### config.mk
export PLATFORM = asap7
export DESIGN_NAME = llsc_link_monitor
export DESIGN_NICKNAME = d
export VERILOG_FILES = /design/src/rtl/llsc_link_monitor.sv
export SDC_FILE = /design/constraint.sdc
export NUM_CORES = 1
export LEC_CHECK = 0
export ABC_AREA = 1
export BUFFER_PORTS_ARGS = -buffer_cell BUFx4_ASAP7_75t_R
export CAP_MARGIN = 10
export CORE_MARGIN = 3
export CORE_UTILIZATION = 56
export CORNER = BC
export CTS_BUF_LIST = BUFx8_ASAP7_75t_R
export DETAILED_ROUTE_END_ITERATION = 16
export PLACE_DENSITY = 0.84
export SYNTH_ARGS = -nofsm -noshare
export SYNTH_HDL_FRONTEND = slang
export SYNTH_SLANG_ARGS = --single-unit
### constraint.sdc
# times in ps, capacitances in fF
create_clock -name clk -period 260 [get_ports clk]
set_clock_uncertainty 15 [all_clocks]
set_input_delay 52 -clock clk [delete_from_list [all_inputs] [get_ports clk]]
set_output_delay 52 -clock clk [all_outputs]
set_load 0.5 [all_outputs]
### src/rtl/llsc_link_monitor.sv
// Load-linked / store-conditional reservation monitor for the EX/MEM D-cache path.
// Holds one reservation, grants SC writes combinationally, registers the SC result.
module llsc_link_monitor #(
  parameter int unsigned DATA_WIDTH   = 32,
  parameter int unsigned GRANULE_BITS = 2,
  parameter int unsigned LINK_TIMEOUT = 1024,
  parameter int unsigned CNT_WIDTH    = 11
) (
  input  logic                  clk,
  input  logic                  rst,
  input  logic                  i_valid,
  input  logic                  i_is_sw,
  input  logic                  i_lladdr_wr,
  input  logic                  i_is_sc,
  input  logic [DATA_WIDTH-1:0] i_wr_reg_val,
  input  logic                  i_invalidate,
  output logic                  o_sc_pass,
  output logic                  o_sc_done,
  output logic [DATA_WIDTH-1:0] o_sc_rd_value,
  output logic                  o_link_valid,
  output logic [DATA_WIDTH-1:0] o_link_addr
);

  typedef enum logic [0:0] {StUnlinked, StLinked} state_e;

  localparam logic [DATA_WIDTH-1:0] GranMask =
      ~DATA_WIDTH'((64'd1 << GRANULE_BITS) - 64'd1);
  localparam bit                    TimeoutEn = (LINK_TIMEOUT != 0);
  localparam logic [CNT_WIDTH-1:0]  CntLast   = CNT_WIDTH'(TimeoutEn ? LINK_TIMEOUT - 1 : 0);
  localparam logic [CNT_WIDTH-1:0]  CntMax    = '1;

  state_e                state_q, state_d;
  logic [DATA_WIDTH-1:0] link_addr_q, link_addr_d;
  logic [CNT_WIDTH-1:0]  cnt_q, cnt_d;
  logic                  sc_done_q, sc_done_d;
  logic                  sc_res_q, sc_res_d;

  logic linked, match, sc_req, ll_req, sw_req, sc_pass;

  assign linked  = (state_q == StLinked);
  // link_addr_q is stored already masked, so only the request needs masking.
  assign match   = ((i_wr_reg_val & GranMask) == link_addr_q);
  assign sc_req  = i_valid & i_is_sc;
  assign ll_req  = i_valid & i_lladdr_wr;
  assign sw_req  = i_valid & i_is_sw;
  assign sc_pass = sc_req & linked & match & ~i_invalidate & ~rst;

  always_comb begin
    state_d     = state_q;
    link_addr_d = link_addr_q;
    cnt_d       = cnt_q;
    sc_done_d   = 1'b0;
    sc_res_d    = sc_res_q;
    if (i_invalidate) begin
      state_d = StUnlinked;
      cnt_d   = '0;
      if (sc_req) begin
        sc_done_d = 1'b1;
        sc_res_d  = 1'b0;
      end
    end else if (sc_req) begin
      state_d   = StUnlinked;
      cnt_d     = '0;
      sc_done_d = 1'b1;
      sc_res_d  = sc_pass;
    end else if (ll_req) begin
      state_d     = StLinked;
      link_addr_d = i_wr_reg_val & GranMask;
      cnt_d       = '0;
    end else if (sw_req) begin
      // A non-matching store neither breaks the link nor ages it.
      if (linked && match) begin
        state_d = StUnlinked;
        cnt_d   = '0;
      end
    end else if (linked) begin
      if (TimeoutEn && (cnt_q == CntLast)) begin
        state_d = StUnlinked;
        cnt_d   = '0;
      end else if (cnt_q != CntMax) begin
        cnt_d = cnt_q + 1'b1;
      end
    end
  end

  always_ff @(posedge clk) begin
    if (rst) begin
      state_q     <= StUnlinked;
      link_addr_q <= '0;
      cnt_q       <= '0;
      sc_done_q   <= 1'b0;
      sc_res_q    <= 1'b0;
    end else begin
      state_q     <= state_d;
      link_addr_q <= link_addr_d;
      cnt_q       <= cnt_d;
      sc_done_q   <= sc_done_d;
      sc_res_q    <= sc_res_d;
    end
  end

  assign o_sc_pass     = sc_pass;
  assign o_sc_done     = sc_done_q;
  assign o_sc_rd_value = {{(DATA_WIDTH-1){1'b0}}, sc_res_q};
  assign o_link_valid  = linked;
  assign o_link_addr   = link_addr_q;

endmodule

### asap7_excerpts/config.mk
# Some lines of asap7/config.mk
# A value set with ?= is a default, which the design's own settings replace.
export DONT_USE_CELLS          = *x1p*_ASAP7* *xp*_ASAP7*
export DONT_USE_CELLS          += SDF* ICG*
export MIN_ROUTING_LAYER       ?= M2
export MIN_CLK_ROUTING_LAYER   ?= M4
export MAX_ROUTING_LAYER       ?= M7
### asap7_excerpts/tech.lef
# Some lines of asap7/lef/asap7_tech_1x_201209.lef
LAYER M2
  TYPE ROUTING ;
  DIRECTION HORIZONTAL ;
  WIDTH 0.018 ;
  PITCH 0.045 0.036 ;
END M2
LAYER M3
  TYPE ROUTING ;
  DIRECTION VERTICAL ;
  PITCH 0.036 ;
  WIDTH 0.018 ;
END M3
LAYER M4
  TYPE ROUTING ;
  DIRECTION HORIZONTAL ;
  PITCH 0.048 ;
  WIDTH 0.024 ;
END M4
LAYER M5
  TYPE ROUTING ;
  DIRECTION VERTICAL ;
  PITCH 0.048 ;
  WIDTH 0.024 ;
END M5
LAYER M6
  TYPE ROUTING ;
  DIRECTION HORIZONTAL ;
  PITCH 0.064 ;
  WIDTH 0.032 ;
END M6
LAYER M7
  TYPE ROUTING ;
  DIRECTION VERTICAL ;
  PITCH 0.064 ;
  WIDTH 0.032 ;
  TYPE ROUTING ;
  DIRECTION VERTICAL ;
END M7
# Some lines of asap7/lef/asap7sc7p5t_28_R_1x_220121a.lef
SITE asap7sc7p5t
  CLASS CORE ;
  SIZE 0.054 BY 0.270 ;
END asap7sc7p5t
### asap7_excerpts/setRC.tcl
# Some lines of asap7/setRC.tcl
# Resistance in kohm and capacitance in fF, per um of wire. Final timing uses extracted values instead.
set_layer_rc -layer M2 -resistance 4.62311E-02 -capacitance 1.84542E-01
set_layer_rc -layer M3 -resistance 3.63251E-02 -capacitance 1.53955E-01
set_layer_rc -layer M4 -resistance 2.03083E-02 -capacitance 1.89434E-01
set_layer_rc -layer M5 -resistance 1.93005E-02 -capacitance 1.71593E-01
set_layer_rc -layer M6 -resistance 1.18619E-02 -capacitance 1.76146E-01
set_layer_rc -layer M7 -resistance 1.25311E-02 -capacitance 1.47030E-01
set_wire_rc -signal -resistance 3.23151E-02 -capacitance 1.73323E-01
set_wire_rc -clock -resistance 5.13971E-02 -capacitance 1.44549E-01
### asap7_excerpts/cells.lib
/* Parts of the Liberty data used for synthesis and timing (excerpt, values as in the source).
   Cells: for some kinds of gate, the type with the most instances after synthesis of run 1. It also
   covers part of the worst setup path after layout of run 1. Delay tables are given for some arcs
   of that path. The other tables are samples, cut to their first index points. All files have the
   units and conditions of the first. Other cells, attributes and tables are omitted. */
/* asap7/lib/NLDM/asap7sc7p5t_INVBUF_RVT_FF_nldm_220122.lib.gz */
library (asap7sc7p5t_INVBUF_RVT_FF_nldm_211120) {
  delay_model : table_lookup;
  capacitive_load_unit (1,ff);
  leakage_power_unit : "1pW";
  time_unit : "1ps";
  voltage_unit : "1V";
  nom_temperature : 0;
  nom_voltage : 0.77;
  operating_conditions (PVT_0P77V_0C) {
    process : 1;
    temperature : 0;
    voltage : 0.77;
  }
  lu_table_template (delay_template_7x7_x1) {
    variable_1 : input_net_transition;
    variable_2 : total_output_net_capacitance;
  }
  cell (BUFx2_ASAP7_75t_R) {
    area : 0.0729;
    leakage_power () {
      value : 86.9786;
    }
    pin (Y) {
      direction : output;
      function : "A";
    }
    pin (A) {
      direction : input;
      capacitance : 0.577042;
      rise_capacitance : 0.577042;
      fall_capacitance : 0.576706;
    }
  }
  cell (BUFx4f_ASAP7_75t_R) {
    area : 0.11664;
    pin (Y) {
      direction : output;
      function : "A";
      timing () {
        related_pin : "A";
        timing_sense : positive_unate;
        timing_type : combinational;
        cell_rise (delay_template_7x7_x1) {
          index_1 ("5, 10, 20, 40, 80, 160, 320");
          index_2 ("2.88, 5.76, 11.52, 23.04, 46.08, 92.16, 184.32");
          values ( \
            "12.3425, 14.6753, 18.7598, 26.5801, 41.9685, 72.6494, 133.942", \
            "13.8758, 16.171, 20.2855, 28.1012, 43.4944, 74.1824, 135.469", \
            "16.5135, 18.815, 22.9114, 30.6994, 46.1162, 76.8044, 138.095", \
            "20.0382, 22.4149, 26.6022, 34.4183, 49.7349, 80.5234, 141.855", \
            "24.6329, 27.1057, 31.3138, 39.1636, 54.6129, 85.3131, 146.661", \
            "30.3348, 32.9988, 37.4095, 45.1597, 60.6023, 91.2461, 152.452", \
            "36.7901, 39.8875, 44.6606, 52.694, 67.7352, 98.6292, 159.502" \
          );
        }
      }
    }
    pin (A) {
      direction : input;
      capacitance : 1.08995;
      rise_capacitance : 1.08995;
      fall_capacitance : 1.08939;
    }
  }
  cell (INVx1_ASAP7_75t_R) {
    area : 0.04374;
    leakage_power () {
      value : 32.6162;
    }
    pin (Y) {
      direction : output;
      function : "!A";
    }
    pin (A) {
      direction : input;
      capacitance : 0.683716;
      rise_capacitance : 0.683678;
      fall_capacitance : 0.683716;
    }
  }
}
/* asap7/lib/NLDM/asap7sc7p5t_SIMPLE_RVT_FF_nldm_211120.lib.gz */
library (asap7sc7p5t_SIMPLE_RVT_FF_nldm_250407) {
  lu_table_template (delay_template_7x7) {
    variable_1 : input_net_transition;
    variable_2 : total_output_net_capacitance;
  }
  cell (NAND2x1_ASAP7_75t_R) {
    area : 0.08748;
    cell_leakage_power : 73.0228;
    leakage_power () {
      value : 73.0228;
    }
    pin (Y) {
      direction : output;
      function : "(!A) + (!B)";
    }
    pin (A) {
      direction : input;
      capacitance : 1.07898;
      rise_capacitance : 1.07898;
      fall_capacitance : 1.04531;
    }
    pin (B) {
      direction : input;
      capacitance : 1.08055;
      rise_capacitance : 1.07894;
      fall_capacitance : 1.08055;
    }
  }
  cell (OR5x1_ASAP7_75t_R) {
    area : 0.11664;
    pin (Y) {
      direction : output;
      function : "(A) + (B) + (C) + (D) + (E)";
      timing () {
        related_pin : "A";
        timing_sense : positive_unate;
        timing_type : combinational;
        cell_fall (delay_template_7x7) {
          index_1 ("5, 10, 20, 40, 80, 160, 320");
          index_2 ("0.72, 1.44, 2.88, 5.76, 11.52, 23.04, 46.08");
          values ( \
            "24.8194, 27.9999, 33.1568, 41.6579, 56.3827, 83.6684, 137.092", \
            "25.8202, 29.002, 34.1527, 42.6577, 57.3906, 84.6676, 138.089", \
            "28.3299, 31.511, 36.6507, 45.1517, 59.8698, 87.1713, 140.596", \
            "33.325, 36.5633, 41.723, 50.2192, 64.9971, 92.2677, 145.692", \
            "40.8286, 43.9722, 49.1674, 57.8134, 72.8704, 100.342, 153.745", \
            "52.126, 55.4229, 60.6812, 69.2225, 84.1494, 111.89, 165.642", \
            "69.5679, 73.1669, 78.7508, 87.554, 102.501, 129.991, 183.79" \
          );
        }
      }
    }
    pin (A) {
      direction : input;
      capacitance : 0.56734;
      rise_capacitance : 0.56734;
      fall_capacitance : 0.565436;
    }
    pin (B) {
      direction : input;
      capacitance : 0.522478;
      rise_capacitance : 0.511084;
      fall_capacitance : 0.522478;
    }
    pin (C) {
      direction : input;
      capacitance : 0.520474;
      rise_capacitance : 0.508527;
      fall_capacitance : 0.520474;
    }
    pin (D) {
      direction : input;
      capacitance : 0.52088;
      rise_capacitance : 0.508005;
      fall_capacitance : 0.52088;
    }
    pin (E) {
      direction : input;
      capacitance : 0.561649;
      rise_capacitance : 0.547954;
      fall_capacitance : 0.561649;
    }
  }
  cell (XOR2x2_ASAP7_75t_R) {
    area : 0.16038;
    cell_leakage_power : 157.72;
    leakage_power () {
      value : 157.72;
    }
    pin (Y) {
      direction : output;
      function : "(A * !B) + (!A * B)";
    }
    pin (A) {
      direction : input;
      capacitance : 0.995826;
      rise_capacitance : 0.918719;
      fall_capacitance : 0.995826;
    }
    pin (B) {
      direction : input;
      capacitance : 1.08174;
      rise_capacitance : 1.08174;
      fall_capacitance : 1.0752;
    }
  }
}
/* asap7/lib/NLDM/asap7sc7p5t_SEQ_RVT_FF_nldm_220123.lib */
library (asap7sc7p5t_SEQ_RVT_FF_nldm_220123) {
  lu_table_template (delay_template_7x7) {
    variable_1 : input_net_transition;
    variable_2 : total_output_net_capacitance;
  }
  power_lut_template (passive_power_template_7x1) {
    variable_1 : input_transition_time;
  }
  cell (DFFHQNx1_ASAP7_75t_R) {
    area : 0.2916;
    leakage_power () {
      value : 150.698;
    }
    pin (QN) {
      direction : output;
      function : "IQN";
      timing () {
        related_pin : "CLK";
        timing_sense : non_unate;
        timing_type : rising_edge;
        cell_rise (delay_template_7x7) {
          index_1 ("5, 10, 20, 40, 80, 160, 320");
          index_2 ("0.72, 1.44, 2.88, 5.76, 11.52, 23.04, 46.08");
          values ( \
            "33.7549, 37.0862, 42.5329, 51.6495, 67.6078, 98.0141, 158.312", \
            "35.3278, 38.6193, 44.0722, 53.2093, 69.1807, 99.5755, 159.863", \
            "37.8917, 41.225, 46.6707, 55.7888, 71.7458, 102.15, 162.447", \
            "41.5975, 44.9369, 50.3807, 59.4977, 75.4545, 105.863, 166.15", \
            "46.4214, 49.7606, 55.2055, 64.3239, 80.2705, 110.691, 170.977", \
            "52.6827, 56.0193, 61.4665, 70.5944, 86.5556, 116.977, 177.287", \
            "60.1412, 63.481, 68.9239, 78.0464, 94.0076, 124.42, 184.711" \
          );
        }
      }
    }
    pin (CLK) {
      direction : input;
      capacitance : 0.52201;
      rise_capacitance : 0.517449;
      fall_capacitance : 0.52201;
      internal_power () {
        when : "(!D * !QN)";
        fall_power (passive_power_template_7x1) {
          index_1 ("5, 10");
          values ( \
            "0.729938, 0.724046" \
          );
        }
      }
    }
    pin (D) {
      direction : input;
      capacitance : 0.62135;
      rise_capacitance : 0.62135;
      fall_capacitance : 0.619256;
    }
    ff (IQN,IQNN) {
      clocked_on : "CLK";
      next_state : "!D";
    }
  }
}
# Use of the excerpt's cells after synthesis of run 1
synth_cell_usage:
  columns: ["cell", "n", "area_um2"]
  rows:
  - ["NAND2x1", 63, 5.511]
  - ["INVx1", 60, 2.624]
  - ["BUFx2", 45, 3.280]
  - ["DFFHQNx1", 44, 12.830]
  - ["XOR2x2", 36, 5.774]
  - ["BUFx4f", 2, 0.233]
  - ["OR5x1", 1, 0.117]
  - ["types not in the excerpt (27)", 195, 24.072]
  - ["all cells", 446, 54.442]

# Worst setup path after layout of run 1, arc by arc
# Extracted parasitics: loads include the wires, and delays are computed at the effective capacitance, not at the whole load.
layout_path_start:
  path_kind: "register -> output"
  launch_clk_at_ps: 37.6
layout_arcs:
  columns: ["cell", "pins", "edge_in_out", "input_wire_delay_ps", "input_transition_ps", "fanout", "load_cap_fF", "arc_delay_ps"]
  rows:
  - ["DFFHQNx1", "CLK -> QN", "rise -> rise", 0.0, 14.2, 2, 1.90, 41.4]
  - ["XOR2x2", "A -> Y", "rise -> rise", 0.1, 20.3, 2, 2.72, 29.9]
  - ["NAND2x1", "B -> Y", "rise -> fall", 0.2, 12.8, 1, 0.64, 6.3]
  - ["OR5x1", "A -> Y", "fall -> fall", 0.0, 7.5, 1, 1.40, 28.3]
  - ["NOR2x1", "A -> Y", "fall -> rise", 0.2, 15.2, 1, 1.50, 11.2]
  - ["NAND3x1", "A -> Y", "rise -> fall", 0.1, 13.1, 2, 2.21, 10.4]
  - ["INVx1", "A -> Y", "fall -> rise", 0.3, 15.7, 1, 1.12, 9.2]
  - ["BUFx4f", "A -> Y", "rise -> rise", 0.0, 11.0, 1, 1.03, 12.7]
layout_capture:
  t_arrival_ps: 188.1
  t_required_ps: 193.0
  slack_ps: 4.9

==> flow_metrics.env, run 1 <==
export IMPL_initial_core_util_pct=58.6
export IMPL_grt_start_max_net_pins=44
export IMPL_port_buffers=70
export IMPL_final_cells=613
export IMPL_vias=3905
export IMPL_slowest_delay_ps=41
export IMPL_synth_flop_cell="DFFHQNx1"
export IMPL_insertion_delay_ps=38
export IMPL_areaGrowthSynthToFinish_pct=20.9
export IMPL_crit_fanout=2
export IMPL_async_flop_share_pct=0
export IMPL_timing_max_cap_violations=0
export IMPL_io_pins=106
export IMPL_cp_end_kind="output pin"
export IMPL_grt_pass1_wl_mm=1.93
export IMPL_crit_required_ps=193
export IMPL_crit_slowest_cell="DFFHQNx1"
export IMPL_synth_distinct_cells=34
export IMPL_setup_tns_ps=0
export IMPL_crit_family="simple AND/OR/NAND/NOR gates"
export IMPL_final_util_pct=70.8
export IMPL_wl_mm=1.30
export IMPL_cts_root_buf="BUFx8"
export IMPL_hold_buffers=0
export IMPL_power_uw=669
export IMPL_timing_final_crit_share_pct=98.1
export IMPL_max_freq_mhz=3920
export IMPL_worstMarginPinSlew_ps=94.6
export IMPL_hpwl_mm=1.03
export IMPL_path_cells="XOR2x2 -> NAND2x1 -> OR5x1 -> NOR2x1 -> NAND3x1 -> INVx1 -> BUFx4f"
export IMPL_min_path_type="in2reg"
export IMPL_drtAntennaViolNets=0
export IMPL_placed_cells=569
export IMPL_p_leak_nw=46.0
export IMPL_die_y_um=15.9
export IMPL_numCtsBuffers=5
export IMPL_grt_use_total_pct=6.00
export IMPL_power_density_nw_per_um2=10200
export IMPL_nNetsFinal=581
export IMPL_clockBufferDepth=2
export IMPL_vias_per_cell=6.37
export IMPL_drt_wirelength_per_cell_um=2.11
export IMPL_path_clk_slew_ps=14
export IMPL_yosysWarnings=1
export IMPL_row_count=35
export IMPL_rr_startpoint="o_link_addr[21]"
export IMPL_hold_viol=0
export IMPL_grt_pass1_vias=3802
export IMPL_die_area_um2=252
export IMPL_synth_seq_cells=44
export IMPL_layout_commonest_cell="BUFx4"
export IMPL_ir_drop_v=0.00458
export IMPL_crit_buf_inv=2
export IMPL_critPathKind="reg2out"
export IMPL_diodes=0
export IMPL_synth_area_per_cell_um2=0.122
export IMPL_critPathArrivalTime_ps=188
export IMPL_report_final_slew_viol_count=0
export IMPL_firstDrtPassIters=6
export IMPL_synthCells=446
export IMPL_h_tree_depth=2
export IMPL_drc=0
export IMPL_grt_remaining_overflow=0
export IMPL_layout_drive_gt1_share_pct=45.1
export IMPL_yosysSeqAreaShare_pct=23.6
export IMPL_netlist_area_um2=54.4
export IMPL_drt_iter0_markers=81
export IMPL_finalSetupViolCount=0
export IMPL_min_period_ps=255
export IMPL_cp_startpoint="o_link_addr[23]"
export IMPL_fp_dieW_um=15.9
export IMPL_mostFrequentLayoutCells="BUFx4 (69), NAND2x1 (63), INVx1 (58)"
export IMPL_core_um2=92.9
export IMPL_cts_tree="done"
export IMPL_status="finished, final reports clean"
export IMPL_min_from="rst"
export IMPL_cts_sinks=44
export IMPL_gp_congestion=0.559
export IMPL_max_slew_margin_rel_pct=70.4
export IMPL_critical_path_startpoint_type="flop"
state kept, by name (all words and copies together), names as in the netlist:
| register | cells |
|---|---|
| o_sc_done | 1 |
| o_link_addr | 30 |
| o_link_valid | 1 |
| cnt_q | 11 |
| sc_res_q | 1 |
kinds of logic (layout without fill, tap and decap cells):
kind of cell              after synthesis  after routing  synth area share [%]
other                                   1             33                0.0803
and+or+nand+nor                       146            146                  27.2
buffers and inverters                 117            182                  13.6
DFF                                    44             44                  23.6
xor gates and xnor gates               60             60                  17.9
AOI/OAI and AO/OA                      78             78                  17.6
metal layers:
metal | vias to the layer above | wire length, um | share of wire [%] | global-route usage, %
M2 | 2052 | 418 | 32 | 11.5
M4 | 63 | 199 | 15 | 4.05
M5 | 0 | 88 | 6.8 | 2.45
M6 | 0 | 0 | 0 | 0
M1 | 1531 | - | - | -
M3 | 259 | 590 | 46 | 11.4
M7 | - | 0 | 0 | 0
worst reg2reg max path, delay by kind of cell (launching register included):
family	cells	stage delay, ps
buf+inv	2	43
compound gates	3	37
simple gates	5	58
flops	1	44
xor+xnor	1	23
synth_stat cells, types with 4 or more instances:
cell / number / area, um^2
INVx1: 60 / 2.62
NAND3x1: 13 / 2.08
NOR2x2: 8 / 1.17
AOI22x1: 5 / 0.729
AND4x1: 4 / 0.408
NAND2x2: 6 / 0.875
XNOR2x1: 8 / 1.40
OAI21x1: 12 / 1.40
OA211x2: 32 / 3.73
OR4x1: 4 / 0.408
DFFHQNx1: 44 / 12.8
BUFx6f: 7 / 1.02
OAI22x1: 4 / 0.583
XOR2x2: 36 / 5.77
BUFx2: 45 / 3.28
NOR2x1: 36 / 3.15
XNOR2x2: 16 / 2.57
AOI21x1: 14 / 1.63
NAND2x1: 63 / 5.51
AND2x2: 4 / 0.350
layout make-up:
type / count / area [um^2]
Multi-Input combinational cell: 284 / 34.2
Tap cell: 70 / 2.04
Tie cell: 33 / 1.44
Clock buffer: 7 / 1.22
Clock inverter: 1 / 0.0729
Timing Repair Buffer: 113 / 11.1
Sequential cell: 44 / 13.0
Fill cell: 500 / 27.1
Inverter: 61 / 2.71
report_power, final:
| part | leakage, nW | internal [mW] | switching, mW |
|---|---|---|---|
| logic | 37.1 | 0.0975 | 0.0809 |
| clock network | 1.11 | 0.124 | 0.0935 |
| registers | 7.81 | 0.265 | 0.00767 |
timing repair:
action / CTS / global route
gates resized for setup: 13 / 3
endpoints found under the setup margin: 1 / 1
pin swaps: 1 / 7
setup buffers: 25 / 11
final timing paths:
| check | end | slack [ps] | cells past startpoint |
|---|---|---|---|
| worst max-delay path | o_sc_pass | 5 | 7 |
| worst min-delay path | sc_res_q | 10 | 2 |
| worst max register to register | cnt_q[8] | 28 | 11 |
| worst min register to register | cnt_q[3] | 36 | 3 |
stage by stage:
stage / cell area [um^2] / hold slack [ps] / setup slack, ps
3_5_place_dp: 61.1 / 35.9 / 13.5
6_report: 65.8 / 10.4 / 4.92
4_1_cts: 64.7 / 9.72 / 0.633
3_3_place_gp: 61.1 / 34.2 / 13.3
5_1_grt: 65.8 / 9.21 / -0.906
2_1_floorplan: 55.8 / 31.7 / 46.4
(Power assumes the default switching activity.)
==> inputs of run 2 (changes only) <==
ABC_AREA = not set   (was 1)
CORE_UTILIZATION = 53   (was 56)
HOLD_SLACK_MARGIN = 12.0   (was not set)
==> run 2 against run 1 <==
Against the previous run: the run now ends with setup timing unresolved; final cell count decreased by 20%; combinational power is 35% lower; synthesized cell count shrank 24%; critical endpoint unchanged.
==> flow_metrics.env, run 2 <==
export IMPL_cts_sinks=44
export IMPL_vias_per_cell=6.47
export IMPL_switching_share_pct=23.8
export IMPL_gp_congestion=0.567
export IMPL_synth_distinct_cells=28
export IMPL_max_slew_margin_rel_pct=80.9
export IMPL_rsz0062_at_grt="true"
export IMPL_insertion_delay_ps=37
export IMPL_synth_area_per_cell_um2=0.118
export IMPL_ir_drop_v=0.00425
export IMPL_yosysWarnings=1
export IMPL_max_freq_mhz=3440
export IMPL_cts_root_buf="BUFx8"
export IMPL_numCtsBuffers=5
export IMPL_diodes=0
export IMPL_grt_pass1_wl_mm=1.55
export IMPL_cpMostUsedCell="OR4x1"
export IMPL_pwr_share_clk_pct=33.0
export IMPL_critical_path_startpoint_type="flop"
export IMPL_cp_end_kind="output pin"
export IMPL_p_comb_share_pct=20.0
export IMPL_worstMarginPinSlew_ps=61.2
export IMPL_mostFrequentLayoutCells="BUFx4 (69), INVx1 (46), DFFHQNx1 (44)"
export IMPL_grt_pass1_vias=2989
export IMPL_path_cells="XNOR2x2 -> OR4x1 -> OR4x1 -> OR5x1 -> NOR3x1 -> BUFx4f"
export IMPL_h_tree_depth=2
export IMPL_grt_use_total_pct=5.71
export IMPL_initial_core_util_pct=55.2
export IMPL_status="finished with violations"
export IMPL_dpl_instance_area_um2=49.1
export IMPL_drtAntennaViolNets=0
export IMPL_m2_usage_pct=10.4
export IMPL_switching_power_uw=138
export IMPL_row_count=31
export IMPL_layout_commonest_cell="BUFx4"
export IMPL_p_leak_nw=34.4
export IMPL_path_clk_slew_ps=13
export IMPL_netlist_area_um2=39.7
export IMPL_synthMostInstantiatedCell="BUFx2"
export IMPL_min_path_type="in2reg"
export IMPL_yosysTopAreaCell="DFFHQNx1"
export IMPL_io_pins=106
export IMPL_die_area_um2=215
export IMPL_seq_power_share_pct=47.1
export IMPL_yosysSeqAreaShare_pct=32.3
export IMPL_layout_drive_gt1_share_pct=43.4
export IMPL_slowest_delay_ps=41
export IMPL_crit_fanout=2
export IMPL_min_period_ps=290
export IMPL_nNetsFinal=469
export IMPL_grt_start_max_net_pins=43
export IMPL_yosys_top_cells_count="BUFx2 (45), DFFHQNx1 (44), INVx1 (44)"
export IMPL_core_um2=71.9
export IMPL_m4_usage_pct=4.24
export IMPL_hpwl_um=868
export IMPL_clockBufferDepth=2
export IMPL_stdcell_area_um2=50.5
export IMPL_timing_max_cap_violations=0
export IMPL_wl_mm=1.03
export IMPL_die_y_um=14.7
export IMPL_synthCells=337
export IMPL_vias=3190
export IMPL_fp_dieW_um=14.7
export IMPL_drc=0
export IMPL_grtUsagem3_pct=10.6
export IMPL_fin_hold_ws_ps=13.3
export IMPL_synthTopCellsByArea="DFFHQNx1 (32%), OA211x2 (11%), BUFx2 (8.3%)"
export IMPL_largest_reg_flops=30
export IMPL_report_final_slew_viol_count=0
export IMPL_crit_required_ps=193
export IMPL_finalSetupViolCount=1
export IMPL_p_int_uw=440
export IMPL_final_util_pct=70.3
export IMPL_placed_cells=482
export IMPL_timing_final_crit_share_pct=112
export IMPL_worst_slack_ps=-30.4
export IMPL_final_cells=493
export IMPL_violations="setup timing"
export IMPL_async_flop_share_pct=0
export IMPL_critPathArrivalTime_ps=223
export IMPL_synth_top_area_share_pct=32.3
export IMPL_top_usage_layer="M3"
export IMPL_drt_iter0_markers=114
export IMPL_synth_seq_cells=44
export IMPL_synth_flop_cell="DFFHQNx1"
export IMPL_power_density_nw_per_um2=11400
export IMPL_port_buffers=70
export IMPL_areaGrowthSynthToFinish_pct=27.3
export IMPL_firstDrtPassIters=4
export IMPL_critPathKind="reg2out"
export IMPL_grt_remaining_overflow=0
export IMPL_cts_tree="done"
export IMPL_crit_slowest_cell="DFFHQNx1"
export IMPL_fill_cells=409
export IMPL_drt_wirelength_per_cell_um=2.10
export IMPL_hold_viol=0
==> run 2: changes by cell type after synthesis, sizes merged, moves of 12 or more <==
cell,previous run,this run
XOR2,36,1
AOI21,14,0
OR4,4,17
AND2,4,16
NOR2,44,20
NAND2,69,35
INV,61,44
==> run 2: power by group through the flow <==
stage,registers [mW],clock network (mW),logic (mW)
finish,0.272,0.191,0.115
global route,0.272,0.199,0.121
CTS,0.272,0.193,0.114
detailed placement,0.280,0,0.113
global placement,0.280,0,0.112
floorplan,0.281,0,0.0715
==> run 2: area by class of cell <==
| class | instances | area (um^2) | area share [%] |
|---|---|---|---|
| Tie cell | 33 | 1.44 | 2.86 |
| Clock inverter | 2 | 0.0875 | 0.173 |
| Clock buffer | 6 | 1.05 | 2.08 |
| Multi-Input combinational cell | 203 | 21.6 | 42.8 |
| Sequential cell | 44 | 12.8 | 25.4 |
| Timing Repair Buffer | 99 | 9.75 | 19.3 |
| Tap cell | 62 | 1.81 | 3.58 |
| Inverter | 44 | 1.92 | 3.81 |
==> run 2: path summary, 6_finish.rpt <==
path              slack [ps]   endpoint  depth (start not counted)            start
setup / recovery         -30  o_sc_pass                          6  o_link_addr[11]
hold reg to reg           33  cnt_q[10]                          2        cnt_q[10]
setup reg to reg          21   cnt_q[8]                          6  o_link_addr[18]
hold / removal            13  o_sc_done                          2              rst
==> run 2: repair_timing <==
item / CTS / global route
gates resized for setup: 1 / 0
pin swaps: 4 / 2
setup endpoints to repair: 1 / 1
setup buffers: 1 / 2
hold buffers: 0 / 0
==> run 2: through the flow <==
stage                     setup slack, ps  setup TNS [ps]  power (mW)
after floorplan                      19.5               0       0.352
after global placement              -21.8           -21.8       0.392
after detailed placement            -24.6           -24.6       0.393
after CTS                           -34.1           -34.1       0.579
after global routing                -36.8           -36.8       0.593
final                               -30.4           -30.4       0.578
==> run 2: metal layers <==
| metal | wire, um | part of all wire [%] | vias up |
|---|---|---|---|
| M1 | - | - | 1266 |
| M2 | 318 | 31 | 1630 |
| M3 | 447 | 43 | 221 |
| M4 | 170 | 16 | 73 |
| M5 | 97 | 9.4 | 0 |
| M6 | 0 | 0 | 0 |
| M7 | 0 | 0 | - |
==> run 2: kinds of logic after synthesis <==
logic type	after synthesis	share of synthesized area, %
AND/OR/NAND/NOR	121	28.5
buffers and inverters	89	13.1
AO/OA/AOI/OAI	62	17.8
flip-flops	44	32.3
XOR/XNOR	20	8.12
other	1	0.110
==> run 2: worst max-delay path, delay by kind of cell (launching register included) <==
kind                   cells  cell delay [ps]
XOR/XNOR                   1               28
buffers and inverters      1               15
flip-flops                 1               41
AND/OR/NAND/NOR            4              102
==> inputs of run 3 (changes only) <==
CORE_MARGIN = 1   (was 3)
CORE_UTILIZATION = 48   (was 53)
MAX_ROUTING_LAYER = M5   (was not set)
PLACE_DENSITY = 0.8   (was 0.84)
clock period = 266 ps   (was 260 ps; I/O delays follow)
==> run 3 against run 2 <==
Against the previous run: the run still ends with setup timing unresolved; critical path type unchanged; highest routed layer unchanged; clock-buffer cell count is 1 higher; routed wire length decreased by 21%; largest power group unchanged; sequential share of layout area increased by 0.25 points.
==> flow_metrics.env, run 3 (synthesis gave the netlist of run 2 again) <==
export IMPL_status="finished with violations"
export IMPL_violations="setup timing"
export IMPL_cp_end_kind="output pin"
export IMPL_placed_cells=479
export IMPL_initial_core_util_pct=49.4
export IMPL_final_cells=488
export IMPL_drt_iter0_markers=57
export IMPL_grt_pass1_wl_mm=1.33
export IMPL_cts_sinks=44
export IMPL_hpwl_um=648
export IMPL_vias_per_cell=6.38
export IMPL_port_buffers=70
export IMPL_critPathKind="reg2out"
export IMPL_grt_remaining_overflow=0
export IMPL_critPathArrivalTime_ps=225
export IMPL_max_freq_mhz=3410
export IMPL_wl_um=821
export IMPL_final_util_pct=62.3
export IMPL_drt_wirelength_per_cell_um=1.68
export IMPL_timing_max_cap_violations=0
export IMPL_hold_viol=0
export IMPL_reg2reg_slack_ps=26
export IMPL_fp_dieW_um=11.1
export IMPL_cts_root_buf="BUFx8"
export IMPL_switching_power_uw=131
export IMPL_die_y_um=11.1
export IMPL_crit_fanout=3
export IMPL_grt_start_max_net_pins=61
export IMPL_grt_pass1_vias=3053
export IMPL_row_count=33
export IMPL_min_path_type="in2reg"
export IMPL_power_density_nw_per_um2=11500
export IMPL_largest_reg_flops=30
export IMPL_pwr_share_clk_pct=34.7
export IMPL_timing_final_crit_share_pct=110
export IMPL_ir_drop_v=0.00393
export IMPL_crit_required_ps=198
export IMPL_nNetsFinal=461
export IMPL_rsz0062_at_grt="true"
export IMPL_numCtsBuffers=5
export IMPL_p_comb_share_pct=19.1
export IMPL_critical_path_startpoint_type="flop"
export IMPL_mostFrequentLayoutCells="BUFx4 (69), INVx1 (44), DFFHQNx1 (44)"
export IMPL_insertion_delay_ps=37
export IMPL_fill_cells=460
export IMPL_p_leak_nw=33.5
export IMPL_min_period_ps=293
export IMPL_report_final_slew_viol_count=0
export IMPL_path_clk_slew_ps=13
export IMPL_firstDrtPassIters=4
export IMPL_switching_share_pct=22.8
export IMPL_h_tree_depth=2
export IMPL_seq_power_share_pct=46.2
export IMPL_cts_tree="done"
export IMPL_diodes=0
export IMPL_p_int_uw=444
export IMPL_finalSetupViolCount=1
export IMPL_drtAntennaViolNets=0
export IMPL_gp_congestion=0.634
export IMPL_vias=3112
export IMPL_layout_commonest_cell="BUFx4"
export IMPL_worstMarginPinSlew_ps=134
export IMPL_drc=0
export IMPL_max_slew_margin_rel_pct=58.2
export IMPL_core_um2=80.4
export IMPL_worst_slack_ps=-27.4
export IMPL_die_area_um2=123
export IMPL_areaGrowthSynthToFinish_pct=26.0
export IMPL_layout_drive_gt1_share_pct=42.7
export IMPL_grt_use_total_pct=10.7
export IMPL_io_pins=106
export IMPL_clockBufferDepth=2
## run 3: path summary, 6_finish.rpt
| kind | from | endpoint | depth (start not counted) |
|---|---|---|---|
| worst max-delay path | o_link_addr[12] | o_sc_pass | 6 |
| worst min-delay path | rst | o_sc_done | 2 |
| worst max register to register | o_link_addr[21] | cnt_q[8] | 6 |
| worst min register to register | cnt_q[10] | cnt_q[10] | 2 |
## run 3: power by group through the flow
stage	registers [mW]	clock network (mW)	logic, mW
4_1_cts	0.266	0.202	0.109
5_1_grt	0.266	0.209	0.115
3_5_place_dp	0.274	0	0.108
6_report	0.266	0.200	0.110
2_1_floorplan	0.274	0	0.0699
3_3_place_gp	0.274	0	0.107
## run 3: timing repair
item / in CTS / in global routing
hold endpoints to repair: 0 / 0
hold buffers: 0 / 0
pin swaps: 4 / 1
setup buffers: 2 / 0
setup endpoints to repair: 1 / 1
resized for setup: 1 / 0
## run 3: worst max-delay path, cell delays in order, from the launching register on
cell and delay [ps]:
DFFHQNx1 45, XNOR2x2 28, OR3x1 20, OR4x1 28, OR5x1 35, NOR3x1 15
BUFx4f 15
## run 3: final cells by class
| class | instances | area, um^2 | share of cell area [%] |
|---|---|---|---|
| clock buffer | 7 | 1.22 | 2.45 |
| inverter | 44 | 1.92 | 3.85 |
| multi-input combinational | 203 | 21.6 | 43.2 |
| sequential | 44 | 12.8 | 25.6 |
| tap | 66 | 1.92 | 3.85 |
| tie | 33 | 1.44 | 2.89 |
| timing repair buffer | 91 | 9.05 | 18.1 |
## run 3: stage by stage
| stage | hold slack, ps | area (um^2) | setup WS, ps | TNS (ps) | total power [mW] |
|---|---|---|---|---|---|
| after global routing | 15.4 | 50.0 | -32.2 | -32.2 | 0.591 |
| after detailed placement | 32.0 | 48.6 | -18.5 | -18.5 | 0.382 |
| final | 16.6 | 50.0 | -27.4 | -27.4 | 0.575 |
| after CTS | 16.0 | 50.0 | -28.1 | -28.1 | 0.577 |
| after global placement | 31.5 | 48.6 | -17.6 | -17.6 | 0.381 |
| after floorplan | 29.8 | 41.1 | 25.5 | 0 | 0.344 |
## run 3: layer usage
metal / vias up / wire (um) / track usage, %
M1: 1250 / - / -
M2: 1581 / 323 / 18.8
M3: 222 / 372 / 15.4
M4: 59 / 82 / 2.92
M5: 0 / 43 / 3.00
M6: 0 / 0 / -
M7: - / 0 / -
